[config.mk]
export PLATFORM = ihp-sg13g2
export DESIGN_NAME = alu_mp_sequencer_flat
export DESIGN_NICKNAME = d
export VERILOG_FILES = /design/src/rtl/alu_mp_sequencer_pkg.sv /design/src/rtl/alu_mp_sequencer_if.sv /design/src/rtl/alu_mp_sequencer_alux4.sv /design/src/rtl/alu_mp_sequencer.sv /design/src/flat_wrapper.sv
export SDC_FILE = /design/constraint.sdc
export NUM_CORES = 1
export LEC_CHECK = 0
export ABC_CLOCK_PERIOD_IN_PS = 2700
export BUFFER_PORTS_ARGS = -buffer_cell sg13g2_buf_4
export CAP_MARGIN = 5
export CORE_UTILIZATION = 60
export CTS_CLUSTER_DIAMETER = 100
export DETAILED_ROUTE_END_ITERATION = 10
export PLACE_DENSITY = 0.83
export SYNTH_ARGS = -nofsm -noshare
export SYNTH_HDL_FRONTEND = slang
export SYNTH_HIERARCHICAL = 1
export SYNTH_SLANG_ARGS = --single-unit
[constraint.sdc]
create_clock -name clk -period 2.7 [get_ports clk]
set_input_delay 0.27 -clock clk [delete_from_list [all_inputs] [get_ports clk]]
set_output_delay 0.27 -clock clk [all_outputs]
set_load 0.03 [all_outputs]
[src/rtl/alu_mp_sequencer_pkg.sv]
// rtl/alu_mp_sequencer_pkg.sv - shared ALU op and sequencer state encodings
package alu_mp_sequencer_pkg;

    typedef enum logic [2:0] {
        ALU_ADD = 3'b000,
        ALU_SUB = 3'b001,
        ALU_AND = 3'b010,
        ALU_OR  = 3'b011,
        ALU_NOT = 3'b100,
        ALU_XOR = 3'b101,
        ALU_NEG = 3'b110,
        ALU_SHL = 3'b111
    } alu_op_e;

    typedef enum logic [1:0] {
        IDLE  = 2'b00,
        PASS1 = 2'b01,
        PASS2 = 2'b10,
        DONE  = 2'b11
    } state_e;

    // Ops whose per-nibble carry/borrow must be folded into the next nibble.
    function automatic logic needs_fixup(input alu_op_e op);
        return (op == ALU_ADD) || (op == ALU_SUB) || (op == ALU_NEG) || (op == ALU_SHL);
    endfunction

endpackage

[src/rtl/alu_mp_sequencer_if.sv]
// rtl/alu_mp_sequencer_if.sv - request/response handshake bundle
interface alu_mp_sequencer_if #(
    parameter int NIBBLES = 2
);
    localparam int W = 4 * NIBBLES;

    logic         req_valid;
    logic         req_ready;
    logic [2:0]   req_op;
    logic [W-1:0] req_a;
    logic [W-1:0] req_b;
    logic         rsp_valid;
    logic         rsp_ready;
    logic [W-1:0] rsp_result;
    logic         rsp_carry;

    modport master (
        output req_valid, req_op, req_a, req_b, rsp_ready,
        input  req_ready, rsp_valid, rsp_result, rsp_carry
    );

    modport slave (
        input  req_valid, req_op, req_a, req_b, rsp_ready,
        output req_ready, rsp_valid, rsp_result, rsp_carry
    );

endinterface

[src/rtl/alu_mp_sequencer_alux4.sv]
// rtl/alu_mp_sequencer_alux4.sv - 4-bit combinational ALU without carry-in
module alu_mp_sequencer_alux4
    import alu_mp_sequencer_pkg::*;
(
    input  alu_op_e    op,
    input  logic [3:0] a,
    input  logic [3:0] b,
    output logic [3:0] y,
    output logic       cout
);

    always_comb begin
        y    = 4'd0;
        cout = 1'b0;
        case (op)
            ALU_ADD: {cout, y} = {1'b0, a} + {1'b0, b};
            ALU_SUB: begin
                y    = a - b;
                cout = (a < b);
            end
            ALU_AND: y = a & b;
            ALU_OR:  y = a | b;
            ALU_NOT: y = ~a;
            ALU_XOR: y = a ^ b;
            ALU_NEG: begin
                y    = 4'd0 - a;
                cout = (a != 4'd0);
            end
            ALU_SHL: begin
                y    = {a[2:0], 1'b0};
                cout = a[3];
            end
            default: ;
        endcase
    end

endmodule

[src/rtl/alu_mp_sequencer.sv]
// rtl/alu_mp_sequencer.sv - multi-precision ops sequenced nibble by nibble over one ALUx4
module alu_mp_sequencer
    import alu_mp_sequencer_pkg::*;
#(
    parameter int NIBBLES = 2
) (
    input  logic               clk,
    input  logic               rst_n,
    alu_mp_sequencer_if.slave  bus
);

    localparam int W  = 4 * NIBBLES;
    localparam int IW = (NIBBLES > 1) ? $clog2(NIBBLES) : 1;
    localparam logic [IW-1:0] LAST = IW'(NIBBLES - 1);

    state_e        state_q, state_d;
    alu_op_e       op_q, op_d;
    logic [W-1:0]  a_q, a_d, b_q, b_d, res_q, res_d;
    logic [W-1:0]  rsp_result_q, rsp_result_d;
    logic [IW-1:0] idx_q, idx_d;
    logic          cin_q, cin_d, c1_q, c1_d, rsp_carry_q, rsp_carry_d;

    logic [3:0]    a_nib, b_nib, r_nib;
    alu_op_e       alu_op;
    logic [3:0]    alu_a, alu_b, alu_y;
    logic          alu_cout;
    logic          do_adv, cin_next;

    assign a_nib = a_q[{idx_q, 2'b00} +: 4];
    assign b_nib = b_q[{idx_q, 2'b00} +: 4];
    assign r_nib = res_q[{idx_q, 2'b00} +: 4];

    // PASS2 folds the incoming carry/borrow into the partial nibble already stored.
    always_comb begin
        alu_op = ALU_ADD;
        alu_a  = a_nib;
        alu_b  = b_nib;
        if (state_q == PASS2) begin
            alu_a = r_nib;
            alu_b = 4'd1;
            case (op_q)
                ALU_ADD: alu_op = ALU_ADD;
                ALU_SHL: alu_op = ALU_OR;
                default: alu_op = ALU_SUB;
            endcase
        end else if (op_q == ALU_NEG) begin
            alu_op = ALU_SUB;
            alu_a  = 4'd0;
            alu_b  = a_nib;
        end else begin
            alu_op = op_q;
        end
    end

    alu_mp_sequencer_alux4 u_alu (
        .op   (alu_op),
        .a    (alu_a),
        .b    (alu_b),
        .y    (alu_y),
        .cout (alu_cout)
    );

    always_comb begin
        state_d      = state_q;
        op_d         = op_q;
        a_d          = a_q;
        b_d          = b_q;
        res_d        = res_q;
        rsp_result_d = rsp_result_q;
        idx_d        = idx_q;
        cin_d        = cin_q;
        c1_d         = c1_q;
        rsp_carry_d  = rsp_carry_q;
        do_adv       = 1'b0;
        cin_next     = cin_q;

        case (state_q)
            IDLE: begin
                if (bus.req_valid) begin
                    op_d    = alu_op_e'(bus.req_op);
                    a_d     = bus.req_a;
                    b_d     = bus.req_b;
                    res_d   = '0;
                    idx_d   = '0;
                    cin_d   = 1'b0;
                    c1_d    = 1'b0;
                    state_d = PASS1;
                end
            end
            PASS1: begin
                res_d[{idx_q, 2'b00} +: 4] = alu_y;
                c1_d = alu_cout;
                if (cin_q && needs_fixup(op_q)) begin
                    state_d = PASS2;
                end else begin
                    cin_next = alu_cout;
                    do_adv   = 1'b1;
                end
            end
            PASS2: begin
                res_d[{idx_q, 2'b00} +: 4] = alu_y;
                cin_next = c1_q | alu_cout;
                do_adv   = 1'b1;
            end
            DONE: begin
                if (bus.rsp_ready) begin
                    state_d = IDLE;
                end
            end
            default: state_d = IDLE;
        endcase

        if (do_adv) begin
            cin_d = cin_next;
            if (idx_q == LAST) begin
                rsp_result_d = res_d;
                rsp_carry_d  = needs_fixup(op_q) ? cin_next : 1'b0;
                state_d      = DONE;
            end else begin
                idx_d   = idx_q + 1'b1;
                state_d = PASS1;
            end
        end
    end

    always_ff @(posedge clk or negedge rst_n) begin
        if (!rst_n) begin
            state_q      <= IDLE;
            op_q         <= ALU_ADD;
            a_q          <= '0;
            b_q          <= '0;
            res_q        <= '0;
            rsp_result_q <= '0;
            idx_q        <= '0;
            cin_q        <= 1'b0;
            c1_q         <= 1'b0;
            rsp_carry_q  <= 1'b0;
        end else begin
            state_q      <= state_d;
            op_q         <= op_d;
            a_q          <= a_d;
            b_q          <= b_d;
            res_q        <= res_d;
            rsp_result_q <= rsp_result_d;
            idx_q        <= idx_d;
            cin_q        <= cin_d;
            c1_q         <= c1_d;
            rsp_carry_q  <= rsp_carry_d;
        end
    end

    assign bus.req_ready  = (state_q == IDLE);
    assign bus.rsp_valid  = (state_q == DONE);
    assign bus.rsp_result = rsp_result_q;
    assign bus.rsp_carry  = rsp_carry_q;

endmodule

[src/flat_wrapper.sv]
// flat-port wrapper written by rule: the top's interface ports become plain ports
module alu_mp_sequencer_flat import alu_mp_sequencer_pkg::*;
#(
    parameter int NIBBLES = 2
)
  (clk, rst_n, bus_req_valid, bus_req_op, bus_req_a, bus_req_b, bus_rsp_ready, bus_req_ready, bus_rsp_valid, bus_rsp_result, bus_rsp_carry);
  alu_mp_sequencer_if #(.NIBBLES(NIBBLES)) bus_i ();
  input  logic clk;
  input  logic rst_n;
  input wire logic [$bits(bus_i.req_valid)-1:0] bus_req_valid;
  input wire logic [$bits(bus_i.req_op)-1:0] bus_req_op;
  input wire logic [$bits(bus_i.req_a)-1:0] bus_req_a;
  input wire logic [$bits(bus_i.req_b)-1:0] bus_req_b;
  input wire logic [$bits(bus_i.rsp_ready)-1:0] bus_rsp_ready;
  output wire logic [$bits(bus_i.req_ready)-1:0] bus_req_ready;
  output wire logic [$bits(bus_i.rsp_valid)-1:0] bus_rsp_valid;
  output wire logic [$bits(bus_i.rsp_result)-1:0] bus_rsp_result;
  output wire logic [$bits(bus_i.rsp_carry)-1:0] bus_rsp_carry;
  assign bus_i.req_valid = bus_req_valid;
  assign bus_i.req_op = bus_req_op;
  assign bus_i.req_a = bus_req_a;
  assign bus_i.req_b = bus_req_b;
  assign bus_i.rsp_ready = bus_rsp_ready;
  assign bus_req_ready = bus_i.req_ready;
  assign bus_rsp_valid = bus_i.rsp_valid;
  assign bus_rsp_result = bus_i.rsp_result;
  assign bus_rsp_carry = bus_i.rsp_carry;
  alu_mp_sequencer #(.NIBBLES(NIBBLES)) u_core (.clk(clk), .rst_n(rst_n), .bus(bus_i));
endmodule
# == After elaboration in Yosys (flattened, before gate mapping) ==
# Index checks and enable logic that the tools add are counted.
# W data, S select, Z words.
# word_totals
reg_bits,41
word_cells,92
# op_classes
n_addsub,5
n_lt_le_gt_ge,1
n_eq_ne,17
shift,5
n_mux,31
bitwise,5
reduce_logical,18
# ops
operator,n
$pmux W4 S8,1
$shiftx A8 B4 Y4,3
$eq A3 B3 Y1 const B,6
$mux W4,4
$pmux W8 S2,1
$mux W1,10
$mux W2,5
$bwmux W8,1
$mux W8,1
$reduce_and A2 Y1,4
$reduce_bool A4 Y1,2
$shift A4 B5 Y8 const A,1
$shiftx A4 B5 Y8,1
$eq A3 B1 Y1 const B,2
$eq A3 B2 Y1 const B,2
$logic_not A3 Y1,2
$mux W3,2
$ne A3 B2 Y1 const B,2
$pmux W1 S2,3
$pmux W2 S3,1
$reduce_bool A2 Y1,3
$add A4 B4 Y5,1
$neg A3 Y5,1
$and A4 B4 Y4,1
other kinds (19),22

# == Depth between registers and ports, before layout ==
# Gate-level depths: netlist of run 1.
# logic_depth
word_depth,9
mapped_depth,16
ltp_nobuf,13

# == Cells and area by module ==
# The synthesis of run 1 kept the hierarchy.
# modules_own_cells
mod,n_inst,cells_each,area_each_um2
alu_mp_sequencer,1,206,3957.2
alu_mp_sequencer_alux4,1,116,1195.5

# == Worst setup path after synthesis of run 1 ==
# Ideal clock, no wire load.
# synth_timing
kind,flip-flop to flip-flop
startpoint,register u_core.idx_q
endpoint,"register u_core.rsp_result_q[2], in the netlist u_core/bus.rsp_result[2]"
setup_time_ps,119
arrival_ps,1971
required_ps,2581
slack_ps,609
stages_incl_launch_ff,15
path_buffers,3
cell_sequence,dfrbpq_1 -> buf_4 -> buf_2 -> buf_2 -> a221oi_1 -> nor3_1 -> nor2_1 -> and2_1 -> nor3_1 -> nor3_1 -> a221oi_1 -> or2_1 -> a221oi_1 -> nor4_2 -> mux2_1
# synth_via
elab_chain_cells,8
word_cells_on_any_way,21
classes_between,4 x add/sub; 5 x shift; 7 x mux; 4 x bitwise; 1 x reduce/logical
# synth_lines
item,line_no,text
"start, declared",alu_mp_sequencer.sv:20,"logic [IW-1:0] idx_q, idx_d;"
"start signal, assigned",alu_mp_sequencer.sv:145,idx_q <= idx_d;
"$shiftx A8 B4 Y4, on equally long branches","alu_mp_sequencer.sv:30, alu_mp_sequencer.sv:29",
$mux W4 *,alu_mp_sequencer.sv:46,end else if (op_q == ALU_NEG) begin
$mux W4 *,alu_mp_sequencer.sv:38,if (state_q == PASS2) begin
net u_core.alu_b[2],alu_mp_sequencer.sv:25,"logic [3:0] alu_a, alu_b, alu_y;"
$sub A4 B4 Y4 (tied with other cells),alu_mp_sequencer_alux4.sv:18,y = a - b;
$pmux W4 S8 *,alu_mp_sequencer_alux4.sv:15,case (op)
net u_core.alu_y[2],alu_mp_sequencer.sv:25,
$shiftx A4 B5 Y8 *,"alu_mp_sequencer.sv:91, alu_mp_sequencer.sv:101",
$bwmux W8 *,"alu_mp_sequencer.sv:91, alu_mp_sequencer.sv:101",
$pmux W8 S2 *,alu_mp_sequencer.sv:77,case (state_q)
net u_core.res_d[2],alu_mp_sequencer.sv:18,"logic [W-1:0] a_q, a_d, b_q, b_d, res_q, res_d;"
"end signal, assigned",alu_mp_sequencer.sv:144,rsp_result_q <= rsp_result_d;
"end, declared",alu_mp_sequencer.sv:19,"logic [W-1:0] rsp_result_q, rsp_result_d;"
# The timed path passes the listed nets; every way through them passes the cells marked *.
# A chain may end at the register's enable or synchronous reset.

# == Worst setup path in the final report of run 1 ==
# layout_timing
startpoint,register u_core.idx_q
endpoint,"register u_core.rsp_result_q[3], in the netlist u_core/bus.rsp_result[3]"
# layout_via
elab_chain_cells,8
word_cells_on_any_way,21
classes_between,4 x add/sub; 5 x shift; 7 x mux; 4 x bitwise; 1 x reduce/logical
# layout_lines
item,line_no,text
$shiftx A8 B4 Y4,alu_mp_sequencer.sv:29,"assign a_nib = a_q[{idx_q, 2'b00} +: 4];"
$mux W4,alu_mp_sequencer.sv:46,
$mux W4 *,alu_mp_sequencer.sv:38,
net u_core.alu_a[0],alu_mp_sequencer.sv:25,
$sub A1 B4 Y4 (tied with other cells),alu_mp_sequencer_alux4.sv:26,y = 4'd0 - a;
$pmux W4 S8 *,alu_mp_sequencer_alux4.sv:15,
net u_core.alu_y[3],alu_mp_sequencer.sv:25,
$shiftx A4 B5 Y8 *,"alu_mp_sequencer.sv:91, alu_mp_sequencer.sv:101",
$bwmux W8 *,"alu_mp_sequencer.sv:91, alu_mp_sequencer.sv:101",
$pmux W8 S2 *,alu_mp_sequencer.sv:77,
net u_core.res_d[3],alu_mp_sequencer.sv:18,
# Marked as above.

==> flow_metrics.env, run 1 <==
export IMPL_vias_per_cell=6.555
export IMPL_rsz0062_at_grt="no"
export IMPL_cts_tree="done"
export IMPL_synthDistinctLibCells=31
export IMPL_fillers=378
export IMPL_antenna_found_initial=0
export IMPL_port_buffer_count=33
export IMPL_wl_per_cell_um=23.46
export IMPL_hp_class="input pin to register"
export IMPL_place_congestion=0.5189
export IMPL_synth_compound_area_share_pct=14.40
export IMPL_core_area_sq_um=8361
export IMPL_dr_pass1_iters=4
export IMPL_cts_root_buffer="buf_4"
export IMPL_drt_iter0_markers=159
export IMPL_report_final_slew_viol_count=0
export IMPL_ant_nets=0
export IMPL_maxCapViolations=0
export IMPL_synth_cells=322
export IMPL_io_pins=34
export IMPL_synth_fp_nets=345
export IMPL_synth_comb_area_leader="simple AND/OR/NAND/NOR gates"
export IMPL_cts_htree_levels=3
export IMPL_grt_pass1_wl_um=15070
export IMPL_post_route_period_util_pct=89.86
export IMPL_die_h_um=127.7
export IMPL_synth_area_mux_share_pct=12.68
export IMPL_whs_ns=0.2059
export IMPL_synth_seq_area_share_pct=38.98
export IMPL_yosysWarnings=5
export IMPL_finalHoldViolCount=0
export IMPL_cts_num_sinks=41
export IMPL_required_ns=2.81
export IMPL_netlist_area_sq_um=5153
export IMPL_cts_buffers=9
export IMPL_cp_start_kind="register"
export IMPL_diodes=0
export IMPL_cp_endpoint="u_core/bus.rsp_result[3]"
export IMPL_synthFlopType="dfrbpq_1"
export IMPL_timing_rr_start="u_core/idx_q"
export IMPL_fin_skew_ns=0.004766
export IMPL_cts_setup_buffers=0
export IMPL_outcome="complete, no violations"
export IMPL_fin_tns_setup_ns=0
export IMPL_avgSynthCellArea_sq_um=16.00
export IMPL_syn2layout_area_growth_pct=11.58
export IMPL_hold_buffers=0
export IMPL_layout_common_cells="buf_4, dfrbpq_1, nor2_1"
export IMPL_grt_usage_pct=8.151
export IMPL_clk_path_buf_depth=2
export IMPL_post_cts_resized=0
export IMPL_vias=2517
export IMPL_die_area_sq_um=16300
export IMPL_cp_end_kind="register"
export IMPL_dp_hpwl_um=7260
export IMPL_reg2reg_depth=15
export IMPL_rows=24
export IMPL_period_needed_ns=2.426
export IMPL_finalNetCount=402
export IMPL_yosys_area_share_simple_pct=24.58
export IMPL_worstMarginPinSlew_ns=0.4489
export IMPL_ys_seq_elements=41
export IMPL_die_x_um=127.7
export IMPL_grt_overflow_total=0
export IMPL_clk_pin_slew_worst_paths_ns=0.04
export IMPL_n_tap_cell=0
export IMPL_reg2reg_to="u_core/bus.rsp_result[3]"
export IMPL_clk_insertion_delay_late_ns=0.22
export IMPL_fmax_ghz=0.4122
export IMPL_cp_startpoint="u_core/idx_q"
export IMPL_reg2reg_slack_ns=0.27
export IMPL_layout_commonest_cell="buf_4"
export IMPL_grt_start_max_net_pins=9
export IMPL_layout_drive_gt1_share_pct=15.63
export IMPL_drc=0
export IMPL_fanout_violations=0
export IMPL_maxSlewHeadroom_pct=82.10
export IMPL_start_util_pct=61.63
export IMPL_cp_max_fo=8
export IMPL_criticalPathCategory="register to register"
export IMPL_wirelength_um=9008
export IMPL_setup_viol=0
export IMPL_synth_xor_area_share_pct=1.690
export IMPL_grt_pass1_vias=2576
export IMPL_cp_data_arrival_time_ns=2.53
-- per-stage QoR --
stage	setup WS [ns]	util [%]	std cells	instance area, sq um
5_1_grt	0.05319	68.77	384	5750
3_3_place_gp	0.3476	66.71	368	5577
4_1_cts	0.3142	68.73	384	5746
3_5_place_dp	0.3240	66.71	368	5577
6_report	0.2739	68.77	384	5750
2_1_floorplan	0.6093	-	322	5153
-- worst min-delay path by stage --
stage,slack (ns),cells past startpoint,end,from
floorplan,0.27,2,u_core/c1_q,u_core/c1_q
global placement,0.28,2,u_core/c1_q,u_core/c1_q
detailed placement,0.29,2,u_core/c1_q,u_core/c1_q
CTS,0.19,2,u_core/state_q[1],bus_rsp_ready
global route,0.18,2,u_core/state_q[1],bus_rsp_ready
finish,0.21,2,u_core/state_q[1],bus_rsp_ready
-- cell usage after synthesis (3+ instances only) --
master / instances / area share [%]
a21o_1: 4 / 0.99
a21oi_1: 12 / 2.1
a221oi_1: 23 / 6.5
a22oi_1: 4 / 0.84
and2_1: 12 / 2.1
buf_1: 5 / 0.70
buf_2: 6 / 1.1
buf_4: 6 / 1.7
buf_8: 6 / 2.7
dfrbpq_1: 41 / 39
inv_1: 14 / 1.5
mux2_1: 36 / 13
nand2_1: 13 / 1.8
nand2b_1: 14 / 2.5
nand3_1: 7 / 1.2
nor2_1: 39 / 5.5
nor2b_1: 15 / 2.6
nor3_1: 10 / 1.8
nor4_1: 3 / 0.63
nor4_2: 7 / 3.0
o21ai_1: 21 / 3.7
or2_1: 8 / 1.4
xnor2_1: 4 / 1.1
-- kinds of logic after synthesis --
family                 after synthesis
AO/OA/AOI/OAI                       65
flip-flops                          41
buffers and inverters               37
XOR/XNOR                             6
AND/OR/NAND/NOR                    137
multiplexers                        36
-- routing by layer --
metal / vias to the layer above / wire [um] / track usage, %
Metal2: 1137 / 4493 / 20.73
Metal4: 0 / 526 / 0
Metal3: 95 / 3988 / 12.80
Metal1: 1285 / - / -
Metal5: - / 0 / 0
-- final cells by class --
class	count	area, sq um	share of cell area [%]
multi-input cells	244	2752	47.87
clock buffers	9	130.6	2.272
repair buffers	69	743.9	12.94
flip-flops and latches	41	2009	34.93
clock inverters	7	38.10	0.6627
inverters	14	76.20	1.325
-- registers in the layout (all words and copies together), names as in the netlist --
| name | flops |
|---|---|
| u_core/op_q | 3 |
| u_core/a_q | 8 |
| u_core/idx_q | 1 |
| u_core/cin_q | 1 |
| u_core/bus.rsp_result | 8 |
| u_core/state_q | 2 |
| u_core/res_q | 8 |
| u_core/bus.rsp_carry | 1 |
| u_core/b_q | 8 |
| u_core/c1_q | 1 |
-- worst max-delay path: stages, from the launching register on --
cell      delay [ns]
dfrbpq_1        0.24
buf_2           0.14
buf_1           0.14
nor2b_1         0.09
a21oi_1         0.05
o21ai_1         0.24
buf_1           0.19
nand2b_1        0.13
a221oi_1        0.11
nor3_1          0.17
mux2_1          0.20
nand3_1         0.06
or2_1           0.10
a221oi_1        0.08
nor4_1          0.22
mux2_1          0.14
Power of run 1 is not shown: default switching activity piles up to over one toggle a cycle in this logic, so the estimate is an artifact.
==> run 2: changes to the inputs <==
--- a/config.mk
+++ b/config.mk
@@ -5,8 +5,8 @@
 export SDC_FILE = /design/constraint.sdc
 export NUM_CORES = 1
 export LEC_CHECK = 0
-export ABC_CLOCK_PERIOD_IN_PS = 2700
-export BUFFER_PORTS_ARGS = -buffer_cell sg13g2_buf_4
+export ABC_CLOCK_PERIOD_IN_PS = 3000
+export BUFFER_PORTS_ARGS = -buffer_cell sg13g2_buf_2
 export CAP_MARGIN = 5
 export CORE_UTILIZATION = 60
 export CTS_CLUSTER_DIAMETER = 100
==> constraint.sdc (replaced) <==
create_clock -name clk -period 3 [get_ports clk]
set_input_delay 0.3 -clock clk [delete_from_list [all_inputs] [get_ports clk]]
set_output_delay 0.3 -clock clk [all_outputs]
set_load 0.03 [all_outputs]
==> flow_metrics.env, run 2 (synthesized netlist as in run 1, its figures left out) <==
export IMPL_outcome="complete, no violations"
export IMPL_fmax_ghz=0.3912
export IMPL_wl_metal2_um=4720
export IMPL_diodes=0
export IMPL_finalHoldViolCount=0
export IMPL_drc=0
export IMPL_cp_common_cell="nand3_1"
export IMPL_start_util_pct=61.63
export IMPL_antenna_found_initial=0
export IMPL_fillers=417
export IMPL_report_final_slew_viol_count=0
export IMPL_post_route_period_util_pct=85.21
export IMPL_top_layer_used="Metal4"
export IMPL_finish_instance_area_sq_um=5556
export IMPL_vias_per_cell=6.428
export IMPL_cp_startpoint="u_core/op_q[2]"
export IMPL_die_x_um=127.7
export IMPL_fin_tns_setup_ns=0
export IMPL_ant_nets=0
export IMPL_maxSlewHeadroom_pct=82.67
export IMPL_reg2reg_depth=15
export IMPL_clk_insertion_delay_late_ns=0.22
export IMPL_fin_ws_ns=0.4437
export IMPL_rows=24
export IMPL_crit_slowest_cell="nor2b_1"
export IMPL_cts_setup_buffers=0
export IMPL_dr_pass1_iters=4
export IMPL_timing_rr_start="u_core/op_q[2]"
export IMPL_grt_overflow_total=0
export IMPL_cp_max_fo=8
export IMPL_rsz0062_at_grt="no"
export IMPL_route_metal3_wl_um=3694
export IMPL_criticalPathCategory="register to register"
export IMPL_worstMarginPinSlew_ns=0.4345
export IMPL_required_ns=3.10
export IMPL_core_area_sq_um=8361
export IMPL_hp_class="input pin to register"
export IMPL_layout_drive_gt1_share_pct=14.88
export IMPL_n_tap_cell=0
export IMPL_die_area_sq_um=16300
export IMPL_grt_start_max_net_pins=9
export IMPL_maxCapViolations=0
export IMPL_cp_start_kind="register"
export IMPL_cp_data_arrival_time_ns=2.66
export IMPL_cts_root_buffer="buf_4"
export IMPL_cts_tree="done"
export IMPL_clk_path_buf_depth=2
export IMPL_die_h_um=127.7
export IMPL_wl_per_cell_um=23.33
export IMPL_drt_iter0_markers=165
export IMPL_cp_end_kind="register"
export IMPL_period_needed_ns=2.556
export IMPL_fin_skew_ns=0.005763
export IMPL_hold_buffers=0
export IMPL_layout_commonest_cell="dfrbpq_1"
export IMPL_reg2reg_slack_ns=0.44
export IMPL_cp_endpoint="u_core/bus.rsp_result[3]"
export IMPL_utilization_pct=66.45
export IMPL_syn2layout_area_growth_pct=7.817
export IMPL_cts_buffers=9
export IMPL_clk_pin_slew_worst_paths_ns=0.05
export IMPL_port_buffer_count=33
export IMPL_cts_htree_levels=3
export IMPL_grt_pass1_vias=2418
export IMPL_fanout_violations=0
export IMPL_crit_path_cell_trace="nor2b_1 > nand2_2 > buf_1 > nand3_1 > o21ai_1 > buf_1 > and2_2 > a221oi_1 > or3_2 > nand3_1 > nand3_1 > or2_1 > a221oi_1 > nor4_1 > mux2_1"
export IMPL_pre_cts_ws_ns=0.4743
export IMPL_dp_hpwl_um=7241
export IMPL_cts_num_sinks=41
export IMPL_post_cts_resized=0
export IMPL_layout_common_cells="dfrbpq_1, nor2_1, mux2_1"
export IMPL_grt_usage_pct=7.819
export IMPL_metal4_length_um=520
export IMPL_finalNetCount=401
export IMPL_slowest_delay_ns=0.27
export IMPL_wirelength_um=8935
export IMPL_grt_pass1_wl_um=14560
export IMPL_dpl_cell_area_sq_um=5387
export IMPL_setup_viol=0
export IMPL_reg2reg_to="u_core/bus.rsp_result[3]"
export IMPL_place_congestion=0.5034
export IMPL_vias=2462
export IMPL_io_pins=34
[run 2: cell count changes in the layout (fill, tap and decap cells not counted), sizes merged]
cell	delta
buf	-1
[run 2: layout make-up]
class	count	area [sq um]	area share, %
Timing Repair Buffer	68	553.4	9.961
Inverter	14	76.20	1.372
Sequential cell	41	2009	36.15
Multi-Input combinational cell	244	2749	49.48
Clock buffer	9	130.6	2.351
Clock inverter	7	38.10	0.6858
[run 2: worst min-delay path by stage]
stage / endpoint / startpoint / cells past startpoint / slack [ns]
after global placement: u_core/c1_q / u_core/c1_q / 2 / 0.28
after floorplan: u_core/c1_q / u_core/c1_q / 2 / 0.27
after detailed placement: u_core/c1_q / u_core/c1_q / 2 / 0.29
after global routing: u_core/state_q[1] / bus_rsp_ready / 2 / 0.21
final: u_core/state_q[1] / bus_rsp_ready / 2 / 0.23
after CTS: u_core/state_q[1] / bus_rsp_ready / 2 / 0.22
[run 2: critical path: cells and delay by family, from the launching register on]
family,cells,cell delay (ns)
mux,1,0.15
flops,1,0.25
simple gates,9,1.23
compound gates,3,0.51
buf+inv,2,0.31
[run 2: layer usage]
metal   global-route usage, %  up-vias
Metal1                      -     1289
Metal2                  20.91     1091
Metal3                  11.33       82
Metal4                 0.2356        0
Metal5                      0        -
[run 2: stage by stage]
| stage | instances | hold slack [ns] |
|---|---|---|
| detailed placement | 367 | 0.2938 |
| floorplan | 322 | 0.2698 |
| global placement | 367 | 0.2842 |
| global route | 383 | 0.2080 |
| CTS | 383 | 0.2237 |
| finish | 383 | 0.2301 |
Power of run 2 is left out for the same reason.
==> run 3: changes to the inputs <==
--- a/config.mk
+++ b/config.mk
@@ -11,6 +11,7 @@
 export CORE_UTILIZATION = 60
 export CTS_CLUSTER_DIAMETER = 100
 export DETAILED_ROUTE_END_ITERATION = 10
+export GPL_TIMING_DRIVEN = 0
 export PLACE_DENSITY = 0.83
 export SYNTH_ARGS = -nofsm -noshare
 export SYNTH_HDL_FRONTEND = slang
==> flow_metrics.env, run 3 (synthesized netlist as in run 1, its figures left out) <==
export IMPL_syn2layout_area_growth_pct=14.58
export IMPL_outcome="complete, no violations"
export IMPL_cp_max_fo=8
export IMPL_place_inst=385
export IMPL_fanout_violations=0
export IMPL_dr_pass1_iters=4
export IMPL_cts_num_sinks=41
export IMPL_layout_commonest_cell="buf_2"
export IMPL_criticalPathCategory="register to register"
export IMPL_n_tap_cell=0
export IMPL_path_buf_inv=8
export IMPL_wl_per_cell_um=25.59
export IMPL_clk_insertion_delay_late_ns=0.23
export IMPL_die_x_um=127.7
export IMPL_vias=2662
export IMPL_hp_class="input pin to register"
export IMPL_rsz0062_at_grt="yes"
export IMPL_vias_per_cell=6.573
export IMPL_period_needed_ns=2.866
export IMPL_crit_path_cell_trace="buf_4 > buf_2 > buf_2 > buf_2 > buf_2 > buf_2 > a21oi_1 > o21ai_1 > buf_8 > buf_2 > and2_2 > a221oi_1 > or3_2 > nand3_1 > nand3_1 > or2_1 > a221oi_1 > nor4_2 > mux2_1"
export IMPL_crit_slowest_cell="dfrbpq_1"
export IMPL_grt_pass1_vias=2697
export IMPL_fillers=401
export IMPL_port_buffer_count=33
export IMPL_drt_iter0_markers=231
export IMPL_start_util_pct=61.63
export IMPL_cts_root_buffer="buf_4"
export IMPL_fmax_ghz=0.3489
export IMPL_grt_usage_pct=9.114
export IMPL_io_pins=34
export IMPL_diodes=0
export IMPL_setup_viol=0
export IMPL_post_route_period_util_pct=95.53
export IMPL_crit_family="buffers and inverters"
export IMPL_die_area_sq_um=16300
export IMPL_die_h_um=127.7
export IMPL_fin_skew_ns=0.005956
export IMPL_fin_cells=405
export IMPL_core_area_sq_um=8361
export IMPL_worstMarginPinSlew_ns=0.4521
export IMPL_place_congestion=0.4948
export IMPL_whs_ns=0.2246
export IMPL_layout_drive_gt1_share_pct=20.74
export IMPL_maxSlewHeadroom_pct=81.97
export IMPL_finalNetCount=423
export IMPL_dp_hpwl_um=8168
export IMPL_grt_pass1_wl_um=16540
export IMPL_cp_end_kind="register"
export IMPL_wirelength_um=10360
export IMPL_required_ns=3.11
export IMPL_fin_ws_ns=0.1342
export IMPL_slowest_delay_ns=0.23
export IMPL_layout_common_cells="buf_2, dfrbpq_1, nor2_1"
export IMPL_cp_start_kind="register"
export IMPL_hold_buffers=0
export IMPL_drc=0
export IMPL_cp_common_cell="buf_2"
export IMPL_clk_path_buf_depth=2
export IMPL_report_final_slew_viol_count=0
export IMPL_rows=24
export IMPL_pre_cts_ws_ns=-0.2100
export IMPL_cts_htree_levels=3
export IMPL_grt_start_max_net_pins=9
export IMPL_cts_tree="done"
export IMPL_grt_overflow_total=0
export IMPL_antenna_found_initial=0
export IMPL_maxCapViolations=0
export IMPL_finalHoldViolCount=0
export IMPL_clk_pin_slew_worst_paths_ns=0.05
export IMPL_cts_buffers=9
export IMPL_cp_data_arrival_time_ns=2.98
export IMPL_ant_nets=0
## run 3: final cells by class
| cell class | instances | area, sq um | share of cell area (%) |
|---|---|---|---|
| multi-input combinational | 244 | 2774 | 46.99 |
| sequential | 41 | 2009 | 34.02 |
| timing repair buffer | 67 | 557.0 | 9.435 |
| buffer | 23 | 319.3 | 5.409 |
| clock buffer | 9 | 130.6 | 2.213 |
| inverter | 14 | 76.20 | 1.291 |
| clock inverter | 7 | 38.10 | 0.6454 |
## run 3: timing repair
action | in CTS | in global routing
resized for setup | 3 | 6
setup buffers | 2 | 2
pin swaps | 2 | 4
endpoints found under the setup margin | 10 | 9
## run 3: through the flow
stage	cell area [sq um]	utilization [%]	TNS, ns
floorplan	5153	-	0
global placement	5452	65.21	0
detailed placement	5670	67.82	-1.108
CTS	5864	70.14	0
global route	5904	70.62	-0.01027
finish	5904	70.62	0
## run 3: final timing paths
kind / start / slack, ns / endpoint / depth (start not counted)
worst max-delay path: u_core/idx_q / 0.13 / u_core/bus.rsp_result[3] / 19
worst min-delay path: bus_rsp_ready / 0.22 / u_core/state_q[1] / 2
worst max register to register: u_core/idx_q / 0.13 / u_core/bus.rsp_result[3] / 19
worst min register to register: u_core/c1_q / 0.32 / u_core/c1_q / 2
max in group asynchronous: rst_n / 2.27 / u_core/cin_q / 3
min in group asynchronous: rst_n / 0.41 / u_core/res_q[5] / 2
## run 3: layer usage
metal   vias up  wire [um]  global-route usage (%)
Metal1     1334          -                       -
Metal3       97       4706                   14.52
Metal5        -         13                       0
Metal2     1228       5064                   22.79
Metal4        3        578                  0.1178
Power of run 3 is left out for the same reason.
